File: src/rtl/reg_write_queue.sv
// Write-request buffer: each rising edge of wr_strobe captures one addr/data pair
// into a small FIFO that drains over a valid/ready handshake; dropped writes set a sticky flag.
module reg_write_queue #(
  parameter int unsigned ADDR_W = 8,
  parameter int unsigned DATA_W = 32,
  parameter int unsigned DEPTH  = 4
) (
  input  logic                       clk,
  input  logic                       rst,
  input  logic                       wr_strobe,
  input  logic [ADDR_W-1:0]          wr_addr,
  input  logic [DATA_W-1:0]          wr_data,
  output logic                       out_valid,
  input  logic                       out_ready,
  output logic [ADDR_W-1:0]          out_addr,
  output logic [DATA_W-1:0]          out_data,
  output logic                       full,
  output logic                       empty,
  output logic [$clog2(DEPTH+1)-1:0] count,
  output logic                       overflow,
  input  logic                       ovf_clr
);

  localparam int unsigned PTR_W = (DEPTH > 1) ? $clog2(DEPTH) : 1;
  localparam int unsigned CNT_W = $clog2(DEPTH+1);

  logic [ADDR_W-1:0] r_mem_addr [DEPTH];
  logic [DATA_W-1:0] r_mem_data [DEPTH];
  logic [PTR_W-1:0]  r_wptr;
  logic [PTR_W-1:0]  r_rptr;
  logic [CNT_W-1:0]  r_count;
  logic              r_strobe_d;
  logic              r_armed;
  logic              r_overflow;

  logic w_full;
  logic w_empty;
  logic w_push;
  logic w_pop;
  logic w_push_acc;
  logic w_drop;

  // A strobe still high after reset must first be seen low before it can push.
  assign w_full     = (r_count == CNT_W'(DEPTH));
  assign w_empty    = (r_count == CNT_W'(0));
  assign w_push     = wr_strobe & ~r_strobe_d & r_armed;
  assign w_pop      = ~w_empty & out_ready;
  assign w_push_acc = w_push & (~w_full | w_pop);
  assign w_drop     = w_push & w_full & ~w_pop;

  always_ff @(posedge clk or posedge rst) begin
    if (rst) begin
      r_strobe_d <= 1'b0;
      r_armed    <= 1'b0;
    end else begin
      r_strobe_d <= wr_strobe;
      r_armed    <= r_armed | ~wr_strobe;
    end
  end

  always_ff @(posedge clk or posedge rst) begin
    if (rst) begin
      for (int i = 0; i < int'(DEPTH); i++) begin
        r_mem_addr[i] <= '0;
        r_mem_data[i] <= '0;
      end
      r_wptr <= '0;
    end else if (w_push_acc) begin
      r_mem_addr[r_wptr] <= wr_addr;
      r_mem_data[r_wptr] <= wr_data;
      r_wptr             <= r_wptr + PTR_W'(1);
    end
  end

  always_ff @(posedge clk or posedge rst) begin
    if (rst) begin
      r_rptr  <= '0;
      r_count <= '0;
    end else begin
      if (w_pop) r_rptr <= r_rptr + PTR_W'(1);
      case ({w_push_acc, w_pop})
        2'b10:   r_count <= r_count + CNT_W'(1);
        2'b01:   r_count <= r_count - CNT_W'(1);
        default: r_count <= r_count;
      endcase
    end
  end

  // Set has priority over clear when both land in the same cycle.
  always_ff @(posedge clk or posedge rst) begin
    if (rst)          r_overflow <= 1'b0;
    else if (w_drop)  r_overflow <= 1'b1;
    else if (ovf_clr) r_overflow <= 1'b0;
  end

  assign out_valid = ~w_empty;
  assign out_addr  = r_mem_addr[r_rptr];
  assign out_data  = r_mem_data[r_rptr];
  assign full      = w_full;
  assign empty     = w_empty;
  assign count     = r_count;
  assign overflow  = r_overflow;

endmodule

File: config.mk
export PLATFORM = ihp-sg13g2
export DESIGN_NAME = reg_write_queue
export DESIGN_NICKNAME = d
export VERILOG_FILES = /design/src/rtl/reg_write_queue.sv
export SDC_FILE = /design/constraint.sdc
export NUM_CORES = 1
export LEC_CHECK = 0
export BUFFER_PORTS_ARGS = -buffer_cell sg13g2_buf_2
export CELL_PAD_IN_SITES_DETAIL_PLACEMENT = 0
export CELL_PAD_IN_SITES_GLOBAL_PLACEMENT = 1
export CORE_UTILIZATION = 29
export CTS_BUF_LIST = sg13g2_buf_8
export DETAILED_ROUTE_END_ITERATION = 12
export GPL_ROUTABILITY_DRIVEN = 0
export PLACE_DENSITY_LB_ADDON = 0.08
export SKIP_CTS_REPAIR_TIMING = 1
export SYNTH_ARGS = -nofsm -noshare
export SYNTH_HDL_FRONTEND = slang
export SYNTH_SLANG_ARGS = --single-unit
File: constraint.sdc
create_clock -name clk -period 6.38 [get_ports clk]
set_input_delay 1.276 -clock clk [delete_from_list [all_inputs] [get_ports clk]]
set_output_delay 1.276 -clock clk [all_outputs]
set_load 0.01 [all_outputs]
==> results of run 1 <==
==> flip-flops by register name, indices dropped and copies added, names as in the netlist <==
signal      count
count           3
r_wptr          2
r_mem_data    128
r_strobe_d      1
overflow        1
r_armed         1
r_mem_addr     32
r_rptr          2
==> area by class of cell <==
cell class / count / area [µm²]
repair buffers: 156 / 1300
clock inverters: 10 / 54.4
inverters: 7 / 38.1
clock buffers: 49 / 1160
flip-flops and latches: 170 / 8330
fillers: 2914 / 31100
multi-input cells: 239 / 4900
==> tightest hold or removal path, delay by kind of cell, from the launching register on <==
| kind | cells | cell delay (ns) |
|---|---|---|
| simple gates | 1 | 0.04 |
| compound gates | 1 | 0.04 |
| flops | 1 | 0.17 |
==> cell families after synthesis <==
logic type / synth area share
AO/OA/AOI/OAI: 0.00749
AND/OR/NAND/NOR: 0.0159
XOR/XNOR: 0.00526
flip-flops: 0.603
multiplexers: 0.326
buffers and inverters: 0.0418
==> power groups by stage <==
stage,Clock (mW),Sequential (mW),Combinational [mW]
after floorplan,0,2.28,0.868
after global placement,0,2.34,1.20
after detailed placement,0,2.34,1.21
after CTS,0.900,2.33,1.21
after global routing,0.949,2.37,1.28
final,0.889,2.33,1.17
==> metrics by stage <==
| step | power (mW) | utilization | std cells | cell area, µm² | hold WS [ns] |
|---|---|---|---|---|---|
| CTS | 4.45 | 0.337 | 631 | 15800 | 0.301 |
| detailed placement | 3.55 | 0.311 | 572 | 14600 | 0.292 |
| global route | 4.60 | 0.337 | 631 | 15800 | 0.316 |
| floorplan | 3.15 | - | 448 | 13800 | 0.262 |
| global placement | 3.54 | 0.311 | 572 | 14600 | 0.275 |
| finish | 4.39 | 0.337 | 631 | 15800 | 0.297 |
==> per-layer routing <==
metal	routed length (µm)	part of all wire
Metal2	12800	0.49
Metal3	13500	0.51
Metal4	0	0
Metal5	0	0
==> worst paths after layout <==
path | depth (start not counted) | start | slack, ns | to
worst max register to register | 8 | count[2] | 4.39 | r_mem_addr[20]
max in group asynchronous | 7 | rst | 3.88 | r_mem_data[106]
worst max-delay path | 5 | r_rptr[0] | 3.07 | out_data[4]
worst min-delay path | 2 | overflow | 0.30 | overflow
min in group asynchronous | 3 | rst | 1.44 | r_mem_data[30]
worst min register to register | 2 | overflow | 0.30 | overflow
==> cells in the final DEF, fill, tap and decap left out <==
cell and count:
nand4_1 1, mux2_1 130, mux4_1 40, dfrbpq_1 170
nor2_1 2, nand2_1 4, a21oi_1 2, xor2_1 1
buf_8 49, mux2_2 31, nand3b_1 2, a221oi_1 1
xnor2_1 4, o21ai_1 5, buf_1 65, nand2b_1 2
nor3_2 1, buf_2 91, a21o_1 2, nand3_1 4
or3_2 1, nor3_1 3, nor2b_1 1, inv_1 17
and2_1 2
==> summary.txt, run 1 <==
Logic synthesis
  • Dominant cells by area after synthesis: dfrbpq_1 60%, mux2_1 17%, mux4_1 11%, mux2_2 4.5%, buf_8 2.7%
  • Yosys top cell by area: dfrbpq_1
  • Synth Flop Type: dfrbpq_1
  • Cell count after synthesis: 448
  • Mapped Area: 13800 µm²
  • Count leader, synth: dfrbpq_1
  • Unique cell type count in the Yosys netlist: 26
  • Syn. warnings: 1
  • Post-synth top cells: 170 x dfrbpq_1, 130 x mux2_1, 40 x mux4_1
  • Synthesized Nets: 493
  • Seq/Total Area, Yosys: 0.603
  • Post-synth top area share: 0.603
  • Synth Register Bits: 170
  • Synth Area per Inst: 30.8 µm²

Setup path
  • CP Capture Type: output port
  • Crit-path slowest cell: buf_1
  • CP Launch Type: flop
  • Worst Path Arrival: 2.04 ns
  • Worst path required time: 5.10 ns
  • Worst path max stage delay: 0.44 ns
  • Crit-path max FO: 8
  • Worst setup path class: reg2out
  • CP bufs+invs: 4
  • Most frequent CP cell: buf_1
  • Critical path's top delay family: buffers and inverters
  • CP Cell Sequence: buf_1, buf_1, buf_1, mux4_1, buf_2

Layout
  • Number of antenna diodes: 0
  • Area Growth Syn to Fin: 14.3%
  • Share of cells above drive strength 1: 0.274
  • Final #Nets: 668

Global routing
  • Pin count of the biggest net entering global routing: 17
  • Antenna violations before repair: 0
  • Metal4 GRT Util: 0
  • First-pass GRT wire length: 40100 µm
  • All-Layer GR Usage: 0.0555
  • Routing usage on Metal3: 0.101
  • Metal2 Track Usage GR: 0.122
  • Vias in the first global route: 5166
  • Most Crowded Layer GR: Metal2
  • Total gr overflow: 0

Floorplanning
  • Tapcells: 0
  • Starting Density: 0.295
  • Die Y: 253 µm
  • Die ar.: 64100 µm²
  • Die X-Extent: 253 µm
  • Ports: 92
  • Core area: 46800 µm²
  • Row count: 57

Clocking
  • Number of H-tree levels: 5
  • Worst-path clk slew: 0.03 ns
  • CTS Buffer Depth: 3
  • Clock Latency Late Sink: 0.30 ns
  • Clk sink count: 170
  • Total CTS buffers: 49
  • CTS tree: done
  • Root Driver: buf_8

Place
  • HPWL after DPL: 19600 µm
  • DP Worst Slack: 3.22 ns
  • IO Port Bufs: 91

STA
  • Final min period: 3.31 ns
  • Max Slew Vio Count: 0
  • Fraction of the cycle the final worst path needs: 0.519
  • Worst-margin pin slew: 0.450 ns
  • # setup viols final: 0
  • Skew final: 0.00549 ns
  • RSZ-0062 raised after global routing: no
  • Final Hold Viols: 0
  • Max-fanout violation count: 1
  • Fin Setup TNS: 0 ns
  • Final WS setup: 3.07 ns
  • Max Freq: 302 MHz
  • Slew margin rel.: 0.821

Outcome
  • Outcome: complete, but fails checks
  • Failing checks: fanout limit

Hold path
  • Hold Path Class: reg2reg

Power and ir drop
  • Cell Pwr Density: 278 nW/µm²
  • Flop pwr share: 0.530
  • Switching share of power: 0.212
  • Peak supply drop: 0.00202 V
  • Int Power: 3.45 mW
  • Switching Power: 0.931 mW
  • Leakage power: 2050 nW
  • Power share of the combinational group: 0.267
  • Clock power frac: 0.203

Run
  • Max Cap Violations: 0

Route
  • Drt total wl: 26200 µm
  • ANT nets after route: 0
  • Average wire per standard cell: 41.6 µm
  • Iteration-0 DRC Markers: 104
  • Drt via density: 6.78
  • DRT Pass-1 Iters: 4
  • Vias: 4280
  • DR DRC count: 0
(Power assumes the default switching activity.)
==> run 2, diff against run 1 <==
- clock period: 6.38 -> 3.35 ns (I/O delays scaled with it)
==> summary.txt, run 2 (same netlist as run 1, synthesis figures left out) <==
Outcome
  • Outcome: complete, but fails checks (unchanged)
  • Failing checks: fanout limit (unchanged)

Floorplanning
  • Die ar.: 64100 µm² (unchanged)
  • Row count: 57 (unchanged)
  • Core area: 46800 µm² (unchanged)
  • Ports: 92 (unchanged)
  • Tapcells: 0 (unchanged)
  • Die X-Extent: 253 µm (unchanged)
  • Starting Density: 0.295 (unchanged)
  • Die Y: 253 µm (unchanged)

Route
  • Average wire per standard cell: 40.8 µm (was 41.6 µm)
  • Iteration-0 DRC Markers: 109 (was 104)
  • Drt via density: 6.73 (was 6.78)
  • Vias: 4261 (was 4280)
  • DRT Pass-1 Iters: 4 (unchanged)
  • DR DRC count: 0 (unchanged)
  • Drt total wl: 25800 µm (was 26200 µm)
  • ANT nets after route: 0 (unchanged)

Global routing
  • Antenna violations before repair: 0 (unchanged)
  • Vias in the first global route: 5077 (was 5166)
  • Total gr overflow: 0 (unchanged)
  • First-pass GRT wire length: 39100 µm (was 40100 µm)
  • All-Layer GR Usage: 0.0544 (was 0.0555)
  • Pin count of the biggest net entering global routing: 17 (unchanged)

Hold path
  • Hold path start: r_armed (was overflow)
  • Hold Path Class: reg2reg (unchanged)
  • Hold Path Stages: 1 (was 2)
  • Hold endpoint: r_armed (was overflow)

Clocking
  • Root Driver: buf_8 (unchanged)
  • Clock Latency Late Sink: 0.31 ns (was 0.30 ns)
  • Worst-path clk slew: 0.03 ns (about the same)
  • Total CTS buffers: 49 (unchanged)
  • Clk sink count: 170 (unchanged)
  • CTS tree: done (unchanged)
  • Number of H-tree levels: 5 (unchanged)
  • CTS Buffer Depth: 3 (unchanged)

STA
  • Fin Setup TNS: 0 ns (unchanged)
  • Fraction of the cycle the final worst path needs: 0.683
  • Max Freq: 437 MHz
  • # setup viols final: 0 (unchanged)
  • RSZ-0062 raised after global routing: no (unchanged)
  • Worst-margin pin slew: 0.462 ns (was 0.450 ns)
  • Max Slew Vio Count: 0 (unchanged)
  • Final min period: 2.29 ns
  • Max-fanout violation count: 1 (unchanged)
  • Skew final: 0.00501 ns (was 0.00549 ns)
  • Final Hold Viols: 0 (unchanged)
  • Slew margin rel.: 0.816 (was 0.821)

Layout
  • Multi-input gate area: 4900 µm² (unchanged)
  • Reg area: 8330 µm² (unchanged)
  • Number of antenna diodes: 0 (unchanged)
  • Largest Register: r_mem_data (unchanged)
  • Most common cell after layout, fill and taps aside: dfrbpq_1 (unchanged)
  • Largest register FFs: 128 (unchanged)
  • Final Util: 0.337 (about the same)
  • Most frequent cells in the layout: 170 x dfrbpq_1, 130 x mux2_1, 94 x buf_2 (was 170 x dfrbpq_1, 130 x mux2_1, 91 x buf_2)
  • Area Growth Syn to Fin: 14.4% (was 14.3%)
  • Final #Nets: 670 (was 668)
  • Fill count: 2889 (was 2914)
  • Share of cells above drive strength 1: 0.280 (was 0.274)

Setup path
  • Setup crit start: r_rptr[0] (unchanged)
  • Crit Reg-Reg Endpoint: r_mem_data[120] (was r_mem_addr[20])
  • Worst setup path class: reg2out (unchanged)
  • R2r setup slk: 1.57 ns (was 4.39 ns)
  • Worst Path Arrival: 1.62 ns (was 2.04 ns)
  • CP Launch Type: flop (unchanged)
  • CP Capture Type: output port (unchanged)
  • Crit-path max FO: 8 (unchanged)
  • R2R cell count: 6 (was 8)
  • FF-to-FF Start: r_armed (was count[2])
  • Worst path required time: 2.68 ns (was 5.10 ns)

Place
  • IO Port Bufs: 91 (unchanged)
  • HPWL after DPL: 18900 µm (was 19600 µm)

Power and ir drop
  • Peak supply drop: 0.00290 V (was 0.00202 V)
  • Cell Pwr Density: 528 nW/µm² (was 278 nW/µm²)
  • Leakage power: 2060 nW (was 2050 nW)
  • Final Total Pwr: 8.35 mW (was 4.39 mW)

Run
  • Max Cap Violations: 0 (unchanged)
run 2: cell count changes in the layout (fill, tap and decap cells not counted):
| cell | change |
|---|---|
| buf_2 | +3 |
| buf_1 | -1 |
| inv_2 | +1 |
| inv_1 | -1 |
run 2: report_power, final:
group          switching (mW)  internal (mW)
logic                   0.819           1.42
clock network           0.600           1.08
registers               0.346           4.08
total                    1.76           6.58
run 2: worst max-delay path: stages (launching register included):
cell      delay, ns
dfrbpq_1       0.31
buf_2          0.27
buf_1          0.31
mux4_1         0.32
buf_2          0.10
run 2: stage by stage:
step | cell area (µm²) | worst slack [ns] | hold WS [ns] | instances
after CTS | 15800 | 0.990 | 0.289 | 633
after detailed placement | 14600 | 0.972 | 0.281 | 574
final | 15800 | 1.06 | 0.284 | 633
after global routing | 15800 | 0.914 | 0.298 | 633
after floorplan | 13800 | 1.00 | 0.262 | 448
after global placement | 14600 | 1.04 | 0.283 | 574
run 2: cell type report:
class | instances | share of cell area
Sequential cell | 170 | 0.527
Multi-Input combinational cell | 239 | 0.310
Timing Repair Buffer | 158 | 0.0834
Clock buffer | 49 | 0.0732
Clock inverter | 10 | 0.00345
Inverter | 7 | 0.00253
run 2: how the worst max path moves through the flow:
stage                          end  cells past startpoint  slack [ns]
finish                 out_addr[7]                      4        1.06
detailed placement  r_mem_data[53]                      7        0.97
global placement    r_mem_data[76]                      7        1.04
global route          out_data[25]                      4        0.91
floorplan                 count[0]                      1        1.00
CTS                   out_data[26]                      4        0.99
run 2: metal layers:
metal / vias to the layer above / wire [µm] / GRT usage / part of all wire
Metal1: 2209 / - / - / -
Metal2: 2044 / 12900 / 0.122 / 0.50
Metal3: 8 / 12900 / 0.0972 / 0.50
Metal4: 0 / 24 / 0 / 0.00093
Metal5: - / 0 / 0 / 0
==> run 3, diff against run 2 <==
- ABC_AREA: default -> 1
- clock period: 3.35 -> 2.2 ns (I/O delays scaled with it)
==> summary.txt, run 3 <==
Outcome
  • Outcome: complete, but fails checks (unchanged)
  • Failing checks: fanout limit (unchanged)

Setup path
  • CP Launch Type: flop (unchanged)
  • R2r setup slk: 0.73 ns (was 1.57 ns)
  • Worst setup path class: reg2out (unchanged)
  • CP bufs+invs: 4 (was 3)
  • Crit Reg-Reg Endpoint: r_mem_data[24] (was r_mem_data[120])
  • FF-to-FF Start: count[0] (was r_armed)
  • CP Cell Sequence: buf_1, buf_1, buf_1, a21oi_1, a22oi_1, buf_2 (was buf_2, buf_1, mux4_1, buf_2)
  • Most frequent CP cell: buf_1 (was buf_2)
  • Crit-path max FO: 8 (unchanged)
  • Worst Path Arrival: 1.47 ns (was 1.62 ns)
  • Critical path's top delay family: buffers and inverters (unchanged)
  • Crit path to: out_data[7] (was out_addr[7])
  • R2R cell count: 10 (was 6)
  • Crit-path slowest cell: buf_1 (was mux4_1)
  • WP depth: 6 (was 4)
  • Setup crit start: r_rptr[0] (unchanged)
  • Worst path max stage delay: 0.23 ns (was 0.32 ns)
  • Worst path required time: 1.76 ns (was 2.68 ns)
  • CP Capture Type: output port (unchanged)

Route
  • Drt via density: 6.02 (was 6.73)
  • Iteration-0 DRC Markers: 204 (was 109)
  • Drt total wl: 30500 µm (was 25800 µm)
  • DR DRC count: 0 (unchanged)
  • Average wire per standard cell: 28.8 µm (was 40.8 µm)
  • ANT nets after route: 0 (unchanged)
  • DRT Pass-1 Iters: 4 (unchanged)
  • Vias: 6365 (was 4261)

Logic synthesis
  • Count leader, synth: nand2_1 (was dfrbpq_1)
  • Unique cell type count in the Yosys netlist: 21 (was 26)
  • Seq/Total Area, Yosys: 0.579 (was 0.603)
  • Dominant cells by area after synthesis: dfrbpq_1 58%, nand2_1 12%, o21ai_1 10%, buf_8 5.4%, a21oi_1 5.0% (was dfrbpq_1 60%, mux2_1 17%, mux4_1 11%, mux2_2 4.5%, buf_8 2.7%)
  • Syn. warnings: 1 (unchanged)
  • Synth Flop Type: dfrbpq_1 (unchanged)
  • Cell count after synthesis: 839 (was 448)
  • Mapped Area: 14400 µm² (was 13800 µm²)
  • Synthesized Nets: 884 (was 493)
  • Post-synth top cells: 228 x nand2_1, 170 x dfrbpq_1, 162 x o21ai_1 (was 170 x dfrbpq_1, 130 x mux2_1, 40 x mux4_1)
  • Synth Register Bits: 170 (unchanged)
  • Yosys top cell by area: dfrbpq_1 (unchanged)
  • Post-synth top area share: 0.579 (was 0.603)
  • Synth Area per Inst: 17.2 µm² (was 30.8 µm²)

Place
  • Post-DP Area: 15200 µm² (was 14600 µm²)
  • HPWL after DPL: 23400 µm (was 18900 µm)
  • IO Port Bufs: 91 (unchanged)

Clocking
  • Root Driver: buf_8 (unchanged)
  • Total CTS buffers: 49 (unchanged)
  • CTS tree: done (unchanged)
  • Number of H-tree levels: 5 (unchanged)
  • Clock Latency Late Sink: 0.31 ns (about the same)
  • Worst-path clk slew: 0.03 ns (about the same)
  • CTS Buffer Depth: 3 (unchanged)
  • Clk sink count: 170 (unchanged)

STA
  • Fraction of the cycle the final worst path needs: 0.867
  • # setup viols final: 0 (unchanged)
  • Skew final: 0.00567 ns (was 0.00501 ns)
  • Max Freq: 524 MHz
  • Max Slew Vio Count: 0 (unchanged)
  • RSZ-0062 raised after global routing: no (unchanged)
  • WHS: 0.237 ns (was 0.284 ns)
  • Final Hold Viols: 0 (unchanged)
  • Slew margin rel.: 0.901 (was 0.816)
  • Max-fanout violation count: 1 (unchanged)
  • Worst-margin pin slew: 0.247 ns (was 0.462 ns)
  • Final min period: 1.91 ns
  • Fin Setup TNS: 0 ns (unchanged)

Global routing
  • Total gr overflow: 0 (unchanged)
  • Antenna violations before repair: 0 (unchanged)
  • Pin count of the biggest net entering global routing: 17 (unchanged)
  • All-Layer GR Usage: 0.0618 (was 0.0544)
  • First-pass GRT wire length: 47600 µm (was 39100 µm)
  • Vias in the first global route: 6940 (was 5077)

Layout
  • Final #Nets: 1094 (was 670)
  • Share of cells above drive strength 1: 0.167 (was 0.280)
  • Number of antenna diodes: 0 (unchanged)
  • Most frequent cells in the layout: 228 x nand2_1, 170 x dfrbpq_1, 162 x o21ai_1 (was 170 x dfrbpq_1, 130 x mux2_1, 94 x buf_2)
  • Largest register FFs: 128 (unchanged)
  • Most common cell after layout, fill and taps aside: nand2_1 (was dfrbpq_1)
  • Area Growth Syn to Fin: 14.0% (was 14.4%)
  • Fill count: 3243 (was 2889)
  • Largest Register: r_mem_data (unchanged)
  • Design area: 16400 µm² (was 15800 µm²)
  • Final Util: 0.337 (about the same)

Power and ir drop
  • Leakage power: 2100 nW (was 2060 nW)
  • Peak supply drop: 0.00933 V (was 0.00290 V)
  • Cell Pwr Density: 760 nW/µm² (was 528 nW/µm²)

Floorplanning
  • Die ar.: 66400 µm² (was 64100 µm²)
  • Ports: 92 (unchanged)
  • Die X-Extent: 258 µm (was 253 µm)
  • Row count: 58 (was 57)
  • Die Y: 258 µm (was 253 µm)
  • Starting Density: 0.295 (about the same)
  • Core area: 48700 µm² (was 46800 µm²)
  • Tapcells: 0 (unchanged)

Hold path
  • Hold Path Class: in2reg (was reg2reg)
  • Hold Path Stages: 1 (unchanged)

Run
  • Max Cap Violations: 0 (unchanged)
[run 3: cell types whose count changed after synthesis, sizes merged, moves of 2 or more]
| cell | before | now |
|---|---|---|
| mux2 | 161 | 0 |
| a21oi | 2 | 80 |
| buf | 32 | 62 |
| a22oi | 0 | 40 |
| inv | 7 | 52 |
| a21o | 2 | 0 |
| mux4 | 40 | 0 |
| nand2 | 4 | 249 |
| nand3 | 4 | 11 |
| nand3b | 2 | 0 |
| o21ai | 5 | 162 |
| and2 | 2 | 0 |
| nor3 | 4 | 1 |
[run 3: worst min-delay path by stage]
stage / startpoint / endpoint / slack [ns]
2_1_floorplan: r_armed / r_armed / 0.26
3_3_place_gp: r_armed / r_armed / 0.27
3_5_place_dp: r_armed / r_armed / 0.28
4_1_cts: wr_strobe / r_strobe_d / 0.21
5_1_grt: wr_strobe / r_strobe_d / 0.20
6_report: wr_strobe / r_strobe_d / 0.24
[run 3: cell type report]
class                   count  area (µm²)  share of cell area
clock inverters            10        54.4             0.00332
inverters                  52         294              0.0179
repair buffers            221        1810               0.111
multi-input cells         555        4760               0.290
flip-flops and latches    170        8330               0.508
clock buffers              49        1160              0.0704
[run 3: where the power goes]
part	internal, mW	switching [mW]	total, mW
logic	1.26	1.92	3.18
registers	6.19	0.519	6.71
clock network	1.64	0.942	2.59
[run 3: through the flow]
step | cells | setup slack (ns) | total power [mW]
finish | 1057 | 0.292 | 12.5
global route | 1057 | 0.129 | 13.3
CTS | 1057 | 0.211 | 12.6
detailed placement | 998 | 0.416 | 10.0
global placement | 997 | 0.476 | 9.96
floorplan | 839 | 0.0810 | 8.69
[run 3: cells by family (layout without fill, tap and decap cells)]
group | after synthesis | count (layout) | share of synthesized area
compound gates | 282 | 282 | 0.183
simple gates | 268 | 268 | 0.143
flops | 170 | 170 | 0.579
buf+inv | 114 | 332 | 0.0905
xor+xnor | 5 | 5 | 0.00504
[run 3: metal layers]
metal	vias up	share of wire	wire [µm]	global-route usage
Metal5	-	0	0	0
Metal4	2	0.0050	153	0
Metal3	40	0.47	14400	0.106
Metal2	2956	0.52	15900	0.144
Metal1	3367	-	-	-
